`config.mk`:
```
export PLATFORM = ihp-sg13g2
export DESIGN_NAME = hwpe_stream_serializer_flat
export DESIGN_NICKNAME = d
export VERILOG_FILES = /design/src/rtl/hwpe_stream_serializer_pkg.sv /design/src/rtl/hwpe_stream_intf_stream.sv /design/src/rtl/hwpe_stream_serializer.sv /design/src/flat_wrapper.sv
export SDC_FILE = /design/constraint.sdc
export NUM_CORES = 1
export LEC_CHECK = 0
export ABC_CLOCK_PERIOD_IN_PS = 1260
export BUFFER_PORTS_ARGS = -buffer_cell sg13g2_buf_2
export CAP_MARGIN = 10
export CORE_MARGIN = 22
export CORE_UTILIZATION = 25
export CTS_CLUSTER_DIAMETER = 100
export DETAILED_ROUTE_END_ITERATION = 6
export GPL_ROUTABILITY_DRIVEN = 0
export GPL_TIMING_DRIVEN = 0
export SYNTH_ARGS = -nofsm -noshare
export SYNTH_HDL_FRONTEND = slang
export SYNTH_SLANG_ARGS = --single-unit
```
`constraint.sdc`:
```
create_clock -name clk_i -period 1.26 [get_ports clk_i]
set_input_delay 0.063 -clock clk_i [delete_from_list [all_inputs] [get_ports clk_i]]
set_output_delay 0.063 -clock clk_i [all_outputs]
set_load 0.02 [all_outputs]
```
`src/rtl/hwpe_stream_serializer_pkg.sv`:
```
// Shared status and state types for the wide-to-narrow stream serializer.
package hwpe_stream_package;

  // Fixed-width beat index so the struct can be shared by every RATIO (zero-extended).
  localparam int unsigned SERIALIZER_BEAT_W = 8;

  typedef struct packed {
    logic                         busy;
    logic [SERIALIZER_BEAT_W-1:0] beat;
  } flags_serializer_t;

  typedef enum logic {
    SER_IDLE   = 1'b0,
    SER_SERIAL = 1'b1
  } serializer_state_e;

endpackage

```
`src/rtl/hwpe_stream_intf_stream.sv`:
```
// Valid/ready stream bundle with byte strobes; source drives valid/data/strb, sink drives ready.
interface hwpe_stream_intf_stream #(
  parameter int unsigned DATA_WIDTH = 32
) ();
  localparam int unsigned STRB_WIDTH = DATA_WIDTH / 8;

  logic                  valid;
  logic                  ready;
  logic [DATA_WIDTH-1:0] data;
  logic [STRB_WIDTH-1:0] strb;

  modport source (output valid, output data, output strb, input ready);
  modport sink   (input valid, input data, input strb, output ready);
endinterface

```
`src/rtl/hwpe_stream_serializer.sv`:
```
// Splits one wide stream word into RATIO narrow beats, LSB slice first.
// Latency: 1 cycle from input handshake to first output beat, 1 beat/cycle sustained.
// Backpressure: input ready only when empty or when the last beat is being accepted.
module hwpe_stream_serializer
  import hwpe_stream_package::*;
#(
  parameter int unsigned DATA_WIDTH_IN  = 128,
  parameter int unsigned DATA_WIDTH_OUT = 32,
  parameter bit          SKIP_EMPTY     = 1'b0
) (
  input  logic                   clk_i,
  input  logic                   rst_i,
  input  logic                   clear_i,
  output flags_serializer_t      flags_o,
  hwpe_stream_intf_stream.sink   push_i,
  hwpe_stream_intf_stream.source pop_o
);

  localparam int unsigned RATIO    = DATA_WIDTH_IN / DATA_WIDTH_OUT;
  localparam int unsigned BW       = (RATIO > 1) ? $clog2(RATIO) : 1;
  localparam int unsigned STRB_IN  = DATA_WIDTH_IN / 8;
  localparam int unsigned STRB_OUT = DATA_WIDTH_OUT / 8;

  if (RATIO < 2 || (RATIO & (RATIO - 1)) != 0 ||
      DATA_WIDTH_IN != RATIO * DATA_WIDTH_OUT || (DATA_WIDTH_OUT % 32) != 0) begin : g_bad_ratio
    $fatal(1, "hwpe_stream_serializer: DATA_WIDTH_IN/DATA_WIDTH_OUT must be a power of two >= 2");
  end

  // Lowest slice index >= from with a non-zero strobe; MSB of the result is the found flag.
  function automatic logic [BW:0] first_nz_slice(input logic [STRB_IN-1:0] strb, input int from);
    logic [BW:0] res;
    res = '0;
    for (int i = RATIO - 1; i >= 0; i--) begin
      if (i >= from && |strb[i*STRB_OUT +: STRB_OUT]) begin
        res = {1'b1, BW'(i)};
      end
    end
    return res;
  endfunction

  serializer_state_e      state_q, state_d;
  logic [BW-1:0]          beat_q, beat_d;
  logic [DATA_WIDTH_IN-1:0] data_q, data_d;
  logic [STRB_IN-1:0]     strb_q, strb_d;

  logic [BW:0] nz_next, nz_first;
  logic        pop_vld, is_last, pop_hs, push_rdy, push_hs;

  always_comb begin
    nz_next  = first_nz_slice(strb_q, int'(beat_q) + 1);
    nz_first = first_nz_slice(push_i.strb, 0);
    pop_vld  = (state_q == SER_SERIAL);
    is_last  = SKIP_EMPTY ? !nz_next[BW] : (beat_q == BW'(RATIO - 1));
    pop_hs   = pop_vld && pop_o.ready;
    push_rdy = !pop_vld || (pop_hs && is_last);
    push_hs  = push_i.valid && push_rdy;
  end

  always_comb begin
    state_d = state_q;
    beat_d  = beat_q;
    data_d  = data_q;
    strb_d  = strb_q;
    if (pop_hs) begin
      if (is_last) begin
        state_d = SER_IDLE;
        beat_d  = '0;
      end else begin
        beat_d = SKIP_EMPTY ? nz_next[BW-1:0] : beat_q + BW'(1);
      end
    end
    if (push_hs) begin
      if (SKIP_EMPTY && !nz_first[BW]) begin
        state_d = SER_IDLE;
        beat_d  = '0;
      end else begin
        state_d = SER_SERIAL;
        beat_d  = SKIP_EMPTY ? nz_first[BW-1:0] : '0;
        data_d  = push_i.data;
        strb_d  = push_i.strb;
      end
    end
    if (clear_i) begin
      state_d = SER_IDLE;
      beat_d  = '0;
      data_d  = '0;
      strb_d  = '0;
    end
  end

  always_ff @(posedge clk_i) begin
    if (rst_i) begin
      state_q <= SER_IDLE;
      beat_q  <= '0;
      data_q  <= '0;
      strb_q  <= '0;
    end else begin
      state_q <= state_d;
      beat_q  <= beat_d;
      data_q  <= data_d;
      strb_q  <= strb_d;
    end
  end

  assign push_i.ready = push_rdy;
  assign pop_o.valid  = pop_vld;
  assign pop_o.data   = pop_vld ? data_q[beat_q*DATA_WIDTH_OUT +: DATA_WIDTH_OUT] : '0;
  assign pop_o.strb   = pop_vld ? strb_q[beat_q*STRB_OUT +: STRB_OUT] : '0;
  assign flags_o.busy = pop_vld;
  assign flags_o.beat = SERIALIZER_BEAT_W'(beat_q);

endmodule

```
`src/flat_wrapper.sv`:
```
// flat-port wrapper written by rule: the top's interface ports become plain ports
module hwpe_stream_serializer_flat import hwpe_stream_package::*;
#(
  parameter int unsigned DATA_WIDTH_IN  = 128,
  parameter int unsigned DATA_WIDTH_OUT = 32,
  parameter bit          SKIP_EMPTY     = 1'b0
)
  (clk_i, rst_i, clear_i, flags_o, push_i_valid, push_i_data, push_i_strb, push_i_ready, pop_o_valid, pop_o_data, pop_o_strb, pop_o_ready);
  hwpe_stream_intf_stream #(.DATA_WIDTH(128)) push_i_i ();
  hwpe_stream_intf_stream #(.DATA_WIDTH(32)) pop_o_i ();
  input  logic clk_i;
  input  logic rst_i;
  input  logic clear_i;
  output flags_serializer_t flags_o;
  input wire logic [$bits(push_i_i.valid)-1:0] push_i_valid;
  input wire logic [$bits(push_i_i.data)-1:0] push_i_data;
  input wire logic [$bits(push_i_i.strb)-1:0] push_i_strb;
  output wire logic [$bits(push_i_i.ready)-1:0] push_i_ready;
  output wire logic [$bits(pop_o_i.valid)-1:0] pop_o_valid;
  output wire logic [$bits(pop_o_i.data)-1:0] pop_o_data;
  output wire logic [$bits(pop_o_i.strb)-1:0] pop_o_strb;
  input wire logic [$bits(pop_o_i.ready)-1:0] pop_o_ready;
  assign push_i_i.valid = push_i_valid;
  assign push_i_i.data = push_i_data;
  assign push_i_i.strb = push_i_strb;
  assign push_i_ready = push_i_i.ready;
  assign pop_o_valid = pop_o_i.valid;
  assign pop_o_data = pop_o_i.data;
  assign pop_o_strb = pop_o_i.strb;
  assign pop_o_i.ready = pop_o_ready;
  hwpe_stream_serializer #(.DATA_WIDTH_IN(DATA_WIDTH_IN), .DATA_WIDTH_OUT(DATA_WIDTH_OUT), .SKIP_EMPTY(SKIP_EMPTY)) u_core (.clk_i(clk_i), .rst_i(rst_i), .clear_i(clear_i), .flags_o(flags_o), .push_i(push_i_i), .pop_o(pop_o_i));
endmodule
```
; ---- Yosys cells after proc, flatten, opt, wreduce, memory -nomap -nowiden
; Cells that the tools add are included.
[op_classes]
add_sub_neg = 1
eq_ne = 1
shifts = 2
mux = 6
reduce_logical = 10
[ops]
columns = operator, count
row1 = $shiftx A128 B8 Y32, 1
row2 = $mux W32, 1
row3 = $shiftx A16 B5 Y4, 1
row4 = $mux W4, 1
row5 = $reduce_bool A2 Y1, 2
row6 = $logic_and A1 B1 Y1, 3
row7 = $mux W1, 3
row8 = $reduce_or A3 Y1, 1
row9 = $add A2 B1 Y2 const B, 1
row10 = $eq A2 B2 Y1 const B, 1
row11 = $mux W2, 1
row12 = $reduce_and A2 Y1, 1
row13 = $reduce_or A2 Y1, 1
row14 = $logic_not A1 Y1, 1
row15 = $logic_or A1 B1 Y1, 1
[word_totals]
register_bits = 147
in_bits = 149
out_inout_bits = 47
elab_cells = 24

; ---- Logic depth before layout (Yosys ltp)
; Gate-level depths: netlist of run 1.
[depth]
depth_word = 6
mapped_depth = 6
ltp_nobuf = 3

; ---- Worst setup path before layout of run 1
; No wires, ideal clock.
[synth_path]
kind = register -> register
start = register u_core.beat_q[0]
end = register u_core.data_q[100]
setup_ns = 0.122
arrival_time_ns = 0.932
t_required_ns = 1.138
path_slack_ns = 0.207
path_stages_with_launch = 7
n_path_buf = 3
period_less_slack_ns = 1.053
cell_sequence = dfrbpq_1 buf_2 nand3_1 a21oi_2 buf_8 buf_8 mux2_1
[synth_via]
elab_chain_len = 4
[synth_lines]
columns = element, line
row1 = start: declaration, hwpe_stream_serializer.sv:42  ; logic [BW-1:0] beat_q, beat_d;
row2 = start signal: assignment, hwpe_stream_serializer.sv:99  ; beat_q <= beat_d;
row3 = $eq A2 B2 Y1, hwpe_stream_serializer.sv:53  ; is_last = SKIP_EMPTY ? !nz_next[BW] : (beat_q == BW'(RATIO - 1));
row4 = $logic_and A1 B1 Y1, hwpe_stream_serializer.sv:55  ; push_rdy = !pop_vld || (pop_hs && is_last);
row5 = $logic_or A1 B1 Y1, hwpe_stream_serializer.sv:55
row6 = $logic_and A1 B1 Y1, hwpe_stream_serializer.sv:56  ; push_hs = push_i.valid && push_rdy;
row7 = end signal: assignment, hwpe_stream_serializer.sv:100  ; data_q <= data_d;
row8 = end: declaration, hwpe_stream_serializer.sv:43  ; logic [DATA_WIDTH_IN-1:0] data_q, data_d;
; No other way between the ends.
; A chain may end at the register's enable or synchronous reset.

; ---- Worst setup path in the final report of run 1
[layout_path]
start = register u_core.beat_q[0]
end = output pop_o_data[26]
[layout_via]
elab_chain_len = 2
[layout_lines]
columns = element, line
row1 = $shiftx A128 B8 Y32, hwpe_stream_serializer.sv:107  ; assign pop_o.data = pop_vld ? data_q[beat_q*DATA_WIDTH_OUT +: DATA_WIDTH_OUT] : '0;
row2 = $mux W32, hwpe_stream_serializer.sv:107
row3 = end: declaration, flat_wrapper.sv:20  ; output wire logic [$bits(pop_o_i.data)-1:0] pop_o_data;
; No other way between the ends.

==> flow_metrics.env, run 1 <==
export IMPL_run_status="complete, but fails checks"
export IMPL_violations="fanout limit, setup timing"
export IMPL_drv_fanout=1
export IMPL_diodes=0
export IMPL_hold_class="input port to flip-flop"
export IMPL_crit_type="flip-flop to output pin"
export IMPL_slew_headroom_pct=88.5
export IMPL_synthFlopType="dfrbpq_1"
export IMPL_setup_tns_ns=-10.78
export IMPL_cp_max_fo=5
export IMPL_finalCriticalPeriod_ns=1.38
export IMPL_postSynthAreaPerCell_um2=20.6
export IMPL_htreeDepth=5
export IMPL_post_route_period_util_pct=110
export IMPL_drc=0
export IMPL_path_cells="buf_8, buf_16, buf_2, buf_16, mux4_1, and2_1, buf_8"
export IMPL_cpMaxStageDelayCell="mux4_1"
export IMPL_worst_pin_slew_ns=0.287
export IMPL_insertion_delay_ns=0.37
export IMPL_synth_comb_area_leader="multiplexers"
export IMPL_final_antenna_net_count=0
export IMPL_p_total_w=0.0136
export IMPL_dpl_hpwl_um=37000
export IMPL_antenna_found_initial=0
export IMPL_min_path_cells=6
export IMPL_synth_simple_area_share_pct=19.9
export IMPL_max_clock_freq_ghz=0.724
export IMPL_wl_per_cell_um=35.0
export IMPL_synthMuxAreaShare_pct=26.4
export IMPL_core_area_um2=59500
export IMPL_start_kind="flip-flop"
export IMPL_synth_compound_area_share_pct=0.156
export IMPL_cts_buffers_inserted=49
export IMPL_stdcell_count=1368
export IMPL_grt_pass1_wl_um=68100
export IMPL_synth_top_area_share_pct=47.6
export IMPL_skew_ns=0.00483
export IMPL_place_area_um2=18400
export IMPL_hold_path_startpoint="clear_i"
export IMPL_maxCapViolCount=0
export IMPL_r2r_start="u_core.beat_q[0]"
export IMPL_num_vias=7147
export IMPL_cts_tree="done"
export IMPL_leakagePower_nw=2460
export IMPL_p_per_area_nw_per_um2=565
export IMPL_fin_area_um2=24100
export IMPL_cts_buffer_depth=3
export IMPL_port_buffers=189
export IMPL_path_clk_slew_ns=0.03
export IMPL_r2r_end="u_core.data_q[67]"
export IMPL_first_pass_iters=4
export IMPL_setup_viol=153
export IMPL_grt_overflow=0
export IMPL_finalHoldViolCount=0
export IMPL_drv_slew=0
export IMPL_slowest_delay_ns=0.24
export IMPL_synth_xor_area_share_pct=0.192
export IMPL_worstPathArrival_ns=1.32
export IMPL_vias_per_cell=5.22
export IMPL_holdPathEnd="u_core.data_q[5]"
export IMPL_grt_max_degree=17
export IMPL_area_growth_pct=59.4
export IMPL_syn_inst=734
export IMPL_post_place_ws_ns=-0.736
export IMPL_rows=64
export IMPL_layout_drive_gt1_share_pct=25.3
export IMPL_grt_setup_unrepaired="yes"
export IMPL_reg2reg_depth=9
export IMPL_die_y_um=290
export IMPL_first_global_vias=7868
export IMPL_synth_cell_types=19
export IMPL_die_x_um=290
export IMPL_yosysSeqAreaShare_pct=47.6
export IMPL_dp_cells=1134
export IMPL_fin_nets=1506
export IMPL_vdd_drop_max_mv=6.90
export IMPL_ys_warn_count=1
export IMPL_crit_required_ns=1.20
export IMPL_yosys_top_cells_area="dfrbpq_1 48%, and2_1 19%, mux2_1 17%"
export IMPL_grt_usage_pct=7.50
export IMPL_synth_top_area_cell="dfrbpq_1"
export IMPL_routed_wl_um=47900
export IMPL_start_util_pct=25.4
export IMPL_drt_initial_drc_count=290
export IMPL_setup_ws_ns=-0.120
export IMPL_syn_area_um2=15100
export IMPL_worst_setup_path_end_kind="output pin"
export IMPL_ioPinCount=196
export IMPL_clkSinkCount=147
export IMPL_clock_root_buffer="buf_8"
export IMPL_dieArea_um2=84000
export IMPL_tap_cell_count=0
export IMPL_ys_ff_latch=147
export IMPL_reg2reg_slack_ns=-0.10
-- power by group --
group / switching, W / total [W] / internal (W)
sequential: 0.0000523 / 0.00656 / 0.00650
combinational: 0.000544 / 0.00145 / 0.000909
clock: 0.00180 / 0.00560 / 0.00380
total: 0.00240 / 0.0136 / 0.0112
-- cell usage after synthesis, types with 2 or more instances --
cell      number
and2_1       324
dfrbpq_1     147
nor3_1         2
mux4_1        36
buf_8         19
buf_4          2
buf_1         28
mux2_1       144
nand2_1        2
xor2_1         2
buf_2         19
nand3_1        2
-- worst max-delay path by stage --
stage	start	to	slack (ns)	cells past startpoint
3_5_place_dp	u_core.beat_q[0]	pop_o_data[16]	-0.74	8
6_report	u_core.beat_q[0]	pop_o_data[26]	-0.12	7
2_1_floorplan	u_core.beat_q[0]	u_core.data_q[100]	0.21	6
3_3_place_gp	u_core.beat_q[1]	pop_o_data[6]	-0.02	5
4_1_cts	u_core.beat_q[0]	pop_o_data[12]	-0.15	7
5_1_grt	u_core.beat_q[0]	pop_o_data[12]	-0.20	7
-- per-stage QoR --
step	utilization [%]	hold slack, ns
2_1_floorplan	-	0.187
3_3_place_gp	30.2	0.273
3_5_place_dp	30.9	0.275
4_1_cts	40.0	0.235
5_1_grt	40.5	0.249
6_report	40.5	0.268
-- worst max-delay path: cells and delay by family (launching register included) --
family | cells | cell delay, ns
buffers and inverters | 5 | 0.41
and+or+nand+nor | 1 | 0.10
muxes | 1 | 0.24
DFF | 1 | 0.20
-- sequential cells by signal, summed over array words and instances, names as in the netlist --
register / flops
u_core.data_q: 128
u_core.pop_o.valid: 1
u_core.beat_q: 2
u_core.strb_q: 16
-- kinds of logic (layout without fill, tap and decap cells) --
group	count (synthesis)	after routing
AOI/OAI and AO/OA	2	2
xor gates and xnor gates	2	2
buffers and inverters	69	552
DFF	147	147
muxes	180	180
other	2	153
and+or+nand+nor	332	332
-- repair_timing --
action | CTS | global route
resized for setup | 156 | 33
endpoints found under the hold margin | 147 | 0
endpoints found under the setup margin | 179 | 166
pin swaps | 3 | 14
setup buffers | 21 | 5
hold buffers | 148 | 0
-- routing by layer --
metal,routed length (um),GRT usage (%)
Metal2,26000,18.7
Metal3,20700,11.8
Metal4,1190,0.225
Metal5,0,0
-- cell type report --
| class | instances | area [um2] |
|---|---|---|
| timing repair buffer | 422 | 6130 |
| clock inverter | 13 | 70.8 |
| multi-input combinational | 516 | 7070 |
| inverter | 1 | 5.44 |
| clock buffer | 49 | 1500 |
| tie | 153 | 1110 |
| fill | 3500 | 35400 |
| buffer | 67 | 1010 |
| sequential | 147 | 7210 |
-- placed cells by master, fill, tap and decap left out --
cell type      count
mux2_1           144
tielo              6
and2_2            10
dlygate4sd3_1    148
buf_1             59
nor2_1             1
xor2_1             2
nand3_1            2
nand2_1            1
dfrbpq_2           3
tiehi            147
or2_1              1
buf_16            37
buf_4              5
a21oi_1            1
a21oi_2            1
nor3_1             2
and2_1           314
mux4_1            36
buf_8             98
dfrbpq_1         144
buf_2            191
inv_1             14
nand2_2            1
No activity file was read; power rests on OpenSTA's default activity.
==> run 2, diff against run 1 <==
- ABC_AREA: default -> 1
==> run 2 against run 1 <==
- the flow finishes with violations (hold timing, fanout limit, setup timing)
- die area grew 5.3%
- maximum frequency shrank 12%
- register-to-register slack gained 0.07 ns
- synthesized cell count grew 73%
- global-route usage grew 0.088 points
- critical path depth grew 2
- first-iteration DRC count grew 110%
- clock power is essentially flat
- clock skew is essentially flat
- power grew 1.4%
- setup slack lost 0.19 ns
==> flow_metrics.env, run 2 <==
export IMPL_post_route_util_pct=39.5
export IMPL_crit_required_ns=1.20
export IMPL_grt_overflow=0
export IMPL_layout_drive_gt1_share_pct=21.6
export IMPL_cts_tree="done"
export IMPL_ys_warn_count=1
export IMPL_diodes=0
export IMPL_drt_initial_drc_count=612
export IMPL_synthMuxAreaShare_pct=0
export IMPL_core_area_um2=63200
export IMPL_post_route_period_util_pct=124
export IMPL_tap_cell_count=0
export IMPL_cp_max_fo=7
export IMPL_insertion_delay_ns=0.37
export IMPL_die_y_um=298
export IMPL_cts_buffers_inserted=49
export IMPL_yosys_top_cells_count="252 x nand2_1, 220 x inv_1, 147 x dfrbpq_1"
export IMPL_wl_per_cell_um=27.0
export IMPL_die_x_um=298
export IMPL_area_growth_pct=55.6
export IMPL_clkSinkCount=147
export IMPL_vias_per_cell=5.10
export IMPL_slew_headroom_pct=87.3
export IMPL_synth_top_area_cell="dfrbpq_1"
export IMPL_postSynthAreaPerCell_um2=12.6
export IMPL_top_register="u_core.data_q"
export IMPL_hold_slack_ns=-0.00872
export IMPL_max_clock_freq_ghz=0.638
export IMPL_worstPathArrival_ns=1.50
export IMPL_p_per_area_nw_per_um2=552
export IMPL_dieArea_um2=88500
export IMPL_yosysSeqAreaShare_pct=44.8
export IMPL_num_vias=9782
export IMPL_vdd_drop_max_mv=17.5
export IMPL_setup_viol=49
export IMPL_drv_fanout=1
export IMPL_drc=0
export IMPL_synthFlopType="dfrbpq_1"
export IMPL_start_util_pct=25.4
export IMPL_syn_area_um2=16100
export IMPL_synth_cell_types=19
export IMPL_maxCapViolCount=0
export IMPL_finalHoldViolCount=1
export IMPL_violations="hold timing, fanout limit, setup timing"
export IMPL_ys_ff_latch=147
export IMPL_finalCriticalPeriod_ns=1.57
export IMPL_run_status="complete, but fails checks"
export IMPL_fin_area_um2=25000
export IMPL_post_place_ws_ns=-0.622
export IMPL_leakagePower_nw=2560
export IMPL_final_common_cell="inv_1"
export IMPL_synth_simple_area_share_pct=36.1
export IMPL_ioPinCount=196
export IMPL_clock_root_buffer="buf_8"
export IMPL_port_buffers=188
export IMPL_routed_wl_um=51800
export IMPL_fin_nets=2055
export IMPL_place_area_um2=19500
export IMPL_start_kind="flip-flop"
export IMPL_biggestRegsByFlops="u_core.data_q: 128 flops, u_core.strb_q: 16 flops, u_core.beat_q: 2 flops"
export IMPL_synth_comb_area_leader="simple AND/OR/NAND/NOR gates"
export IMPL_htreeDepth=5
export IMPL_cts_buffer_depth=3
export IMPL_antenna_found_initial=0
export IMPL_dp_cells=1698
export IMPL_final_antenna_net_count=0
export IMPL_grt_usage_pct=7.59
export IMPL_drv_slew=0
export IMPL_syn_inst=1273
export IMPL_grt_max_degree=17
export IMPL_dpl_hpwl_um=41700
export IMPL_skew_ns=0.00494
export IMPL_grt_setup_unrepaired="yes"
export IMPL_hold_class="input port to flip-flop"
export IMPL_yosys_top_cells_area="dfrbpq_1 45%, nand2_1 11%, nand3_1 8.2%"
export IMPL_stdcell_count=1917
export IMPL_setup_ws_ns=-0.308
export IMPL_synth_compound_area_share_pct=5.76
export IMPL_yosys_cell_count_top_type="nand2_1"
export IMPL_nFillCells=4074
export IMPL_mostFrequentLayoutCells="232 x inv_1, 229 x nand2_1, 202 x buf_2"
export IMPL_largest_reg_flops=128
export IMPL_grt_pass1_wl_um=74100
export IMPL_first_global_vias=9966
export IMPL_worst_pin_slew_ns=0.317
export IMPL_crit_type="flip-flop to output pin"
export IMPL_worst_setup_path_end_kind="output pin"
export IMPL_synth_top_area_share_pct=44.8
export IMPL_first_pass_iters=5
export IMPL_rows=66
export IMPL_path_clk_slew_ns=0.02
export IMPL_synth_xor_area_share_pct=0.0903
-- run 2: changes by cell type in the layout (fill, tap and decap cells not counted), sizes merged, moves of 72 or more --
cell | before | now
nand2 | 2 | 254
nand3 | 2 | 145
inv | 14 | 234
and2 | 324 | 0
nor2 | 1 | 85
nand2b | 0 | 72
nor2b | 0 | 144
mux2 | 144 | 0
-- run 2: layout make-up --
type | count | area, um2 | area share (%)
sequential | 147 | 7200 | 28.8
multi-input combinational | 809 | 6960 | 27.8
timing repair buffer | 435 | 5860 | 23.4
clock buffer | 49 | 1500 | 6.02
inverter | 221 | 1220 | 4.87
tie | 153 | 1110 | 4.44
buffer | 90 | 1070 | 4.28
clock inverter | 13 | 70.8 | 0.283
-- run 2: worst max-delay path: stages, from the launching register on --
cell and delay (ns):
dfrbpq_2 0.20, buf_16 0.08, nand2_2 0.07, buf_8 0.10
buf_16 0.08, buf_16 0.07, o21ai_1 0.19, nor2_1 0.09
nor2_2 0.13, buf_8 0.11
-- run 2: routing by layer --
metal	wire, um	global-route usage [%]	vias to the layer above
Metal1	-	-	5076
Metal2	27500	19.7	4349
Metal3	20700	11.0	349
Metal4	3530	0.722	8
Metal5	24	0	-
-- run 2: cells by family after synthesis --
kind of cell,after synthesis
flops,147
compound gates,102
xor+xnor,1
other cells,2
simple gates,706
buf+inv,315
-- run 2: where the power goes --
part,internal (W),switching [W]
combinational,0.000882,0.000736
sequential,0.00656,0.0000521
clock,0.00380,0.00177
-- run 2: what timing repair did --
| item | 4_1_cts | 5_1_grt |
|---|---|---|
| hold endpoints to repair | 138 | 0 |
| resized for setup | 177 | 74 |
| setup buffers | 18 | 8 |
| setup endpoints to repair | 161 | 147 |
| pin swaps | 47 | 52 |
| hold buffers | 137 | 0 |
-- run 2: path summary, 6_finish.rpt --
path         cells past startpoint  slack [ns]           endpoint              start
min reg2reg                      2        0.35  u_core.data_q[88]  u_core.data_q[88]
min                              5      -0.009  u_core.data_q[65]    push_i_data[65]
max                              9       -0.31     pop_o_data[22]   u_core.beat_q[0]
max reg2reg                     11       -0.03  u_core.strb_q[11]   u_core.beat_q[0]
-- run 2: per-stage QoR --
step | power, W | TNS (ns)
4_1_cts | 0.0138 | -10.42
3_5_place_dp | 0.00790 | -42.35
2_1_floorplan | 0.00743 | 0
6_report | 0.0138 | -8.20
5_1_grt | 0.0142 | -17.30
3_3_place_gp | 0.00782 | -0.556
==> run 3, diff against run 2 <==
==> constraint.sdc (replaced) <==
create_clock -name clk_i -period 1.26 [get_ports clk_i]
set_input_delay 0.126 -clock clk_i [delete_from_list [all_inputs] [get_ports clk_i]]
set_output_delay 0.126 -clock clk_i [all_outputs]
set_load 0.02 [all_outputs]
==> run 3 against run 2 <==
- highest routed layer unchanged
- critical path type unchanged
- core utilization about the same
- sequential share of layout area about the same
- largest cell class unchanged
- die area did not move
- worst hold slack improved by 0.025 ns
- power grew 0.71%
- final area about the same
- register-to-register slack got worse by 0.21 ns
- the run ends with fanout limit, setup timing unresolved
- flip-flop and latch count stayed put
- clock skew grew 0.00066 ns
==> flow_metrics.env, run 3 (synthesis gave the netlist of run 2 again) <==
export IMPL_run_status="complete, but fails checks"
export IMPL_violations="fanout limit, setup timing"
export IMPL_reg2reg_slack_ns=-0.24
export IMPL_start_kind="flip-flop"
export IMPL_worst_pin_slew_ns=0.301
export IMPL_hold_class="input port to flip-flop"
export IMPL_cpMaxStageDelayCell="dfrbpq_2"
export IMPL_wl_per_cell_um=27.9
export IMPL_critPathBufInv=5
export IMPL_drc=0
export IMPL_finalCriticalPeriod_ns=1.64
export IMPL_crit_family="buffers and inverters"
export IMPL_post_place_ws_ns=-0.685
export IMPL_setup_viol=170
export IMPL_dpl_hpwl_um=41700
export IMPL_biggestRegsByFlops="u_core.data_q: 128 flops, u_core.strb_q: 16 flops, u_core.beat_q: 2 flops"
export IMPL_slew_headroom_pct=88.0
export IMPL_worst_setup_path_end_kind="output pin"
export IMPL_reg2reg_depth=17
export IMPL_area_growth_pct=55.7
export IMPL_htreeDepth=5
export IMPL_drv_fanout=1
export IMPL_p_per_area_nw_per_um2=556
export IMPL_die_x_um=298
export IMPL_routed_wl_um=51500
export IMPL_vdd_drop_max_mv=12.0
export IMPL_cts_tree="done"
export IMPL_tap_cell_count=0
export IMPL_r2r_end="u_core.data_q[91]"
export IMPL_path_cells="buf_16, nand2_2, buf_8, buf_16, buf_16, o21ai_1, nor2_1, nor2_2, buf_8"
export IMPL_crit_top_cell="buf_16"
export IMPL_die_y_um=298
export IMPL_clkSinkCount=147
export IMPL_cts_buffers_inserted=49
export IMPL_top_register="u_core.data_q"
export IMPL_holdPathEnd="u_core.data_q[73]"
export IMPL_grt_overflow=0
export IMPL_num_vias=9446
export IMPL_mostFrequentLayoutCells="232 x inv_1, 232 x nand2_1, 194 x buf_2"
export IMPL_grt_setup_unrepaired="yes"
export IMPL_final_antenna_net_count=0
export IMPL_min_path_cells=5
export IMPL_vias_per_cell=5.11
export IMPL_slowest_delay_ns=0.20
export IMPL_leakagePower_nw=2570
export IMPL_cts_buffer_depth=3
export IMPL_worstPathArrival_ns=1.51
export IMPL_first_pass_iters=4
export IMPL_drv_slew=0
export IMPL_antenna_found_initial=0
export IMPL_insertion_delay_ns=0.37
export IMPL_rows=66
export IMPL_drt_initial_drc_count=568
export IMPL_fin_nets=1987
export IMPL_maxCapViolCount=0
export IMPL_max_clock_freq_ghz=0.610
export IMPL_setup_ws_ns=-0.379
export IMPL_first_global_vias=9645
export IMPL_cp_max_fo=7
export IMPL_crit_required_ns=1.13
export IMPL_r2r_start="u_core.beat_q[1]"
export IMPL_layout_drive_gt1_share_pct=23.5
export IMPL_port_buffers=188
export IMPL_crit_type="flip-flop to output pin"
export IMPL_p_total_w=0.0139
export IMPL_grt_usage_pct=7.51
export IMPL_clock_root_buffer="buf_8"
export IMPL_start_util_pct=25.4
export IMPL_diodes=0
export IMPL_ioPinCount=196
export IMPL_post_route_period_util_pct=130
export IMPL_path_clk_slew_ns=0.03
export IMPL_grt_pass1_wl_um=73000
export IMPL_skew_ns=0.00560
export IMPL_finalHoldViolCount=0
export IMPL_largest_reg_flops=128
export IMPL_dieArea_um2=88500
export IMPL_hold_path_startpoint="push_i_data[73]"
export IMPL_core_area_um2=63200
export IMPL_grt_max_degree=17
-- run 3: cell types whose count changed in the layout (fill, tap and decap cells not counted), moves of 8 or more --
cell           before  now
buf_8              71  104
buf_16             30   59
buf_1              85   93
buf_2             202  194
dlygate4sd3_1     137   42
buf_4              49   14
-- run 3: layout make-up --
cell class                 count  area [um2]
fill                        4062       38200
clock buffer                  49        1500
clock inverter                13        70.8
sequential                   147        7200
tie                          153        1110
inverter                     221        1220
buffer                        89        1460
timing repair buffer         368        5490
multi-input combinational    809        6960
-- run 3: repair_timing --
action                                  in CTS  in global routing
hold endpoints to repair                    41                  1
endpoints found under the setup margin     161                179
hold buffers                                41                  1
resized for setup                          310                 45
pin swaps                                   47                 38
setup buffers                               45                  9
-- run 3: report_power, final --
part / internal (W) / switching [W]
registers: 0.00656 / 0.0000518
logic: 0.000950 / 0.000755
clock network: 0.00379 / 0.00178
total: 0.0113 / 0.00259
-- run 3: worst max path at each step --
stage                           startpoint             end  slack (ns)  cells after the start
final                     u_core.beat_q[0]  pop_o_data[23]       -0.38                      9
after detailed placement  u_core.beat_q[0]  pop_o_data[19]       -0.69                     11
after floorplan           u_core.beat_q[1]   pop_o_data[0]        0.21                      9
after global routing      u_core.beat_q[0]  pop_o_data[23]       -0.47                      9
after CTS                 u_core.beat_q[0]  pop_o_data[22]       -0.43                     10
after global placement    u_core.beat_q[1]  pop_o_data[19]       -0.18                     10
-- run 3: through the flow --
stage               hold slack [ns]  instances  util (%)  TNS (ns)  cell area [um2]
global route              0.0000895       1849      39.6    -42.51            25000
detailed placement            0.340       1698      30.8    -50.03            19500
global placement              0.339       1612      29.8     -1.46            18900
floorplan                     0.311       1424         -         0            17200
finish                       0.0161       1849      39.6    -27.70            25000
CTS                       0.0000883       1843      39.1    -26.82            24700
-- run 3: metal layers --
layer	global-route usage [%]	wire length, um	vias to the layer above
Metal1	-	-	4944
Metal2	19.4	27800	4245
Metal5	0	90	-
Metal4	0.756	2840	8
Metal3	10.9	20800	249
-- run 3: worst reg2reg max path: stages, from the launching register on --
cell	delay, ns
dfrbpq_2	0.19
buf_8	0.08
buf_1	0.08
nand3_1	0.08
nand2_2	0.06
buf_1	0.08
buf_1	0.06
buf_2	0.07
buf_8	0.07
buf_16	0.08
buf_16	0.07
buf_16	0.06
buf_16	0.07
buf_16	0.07
buf_16	0.06
nand3_1	0.11
nand2_1	0.06
nor2b_1	0.03
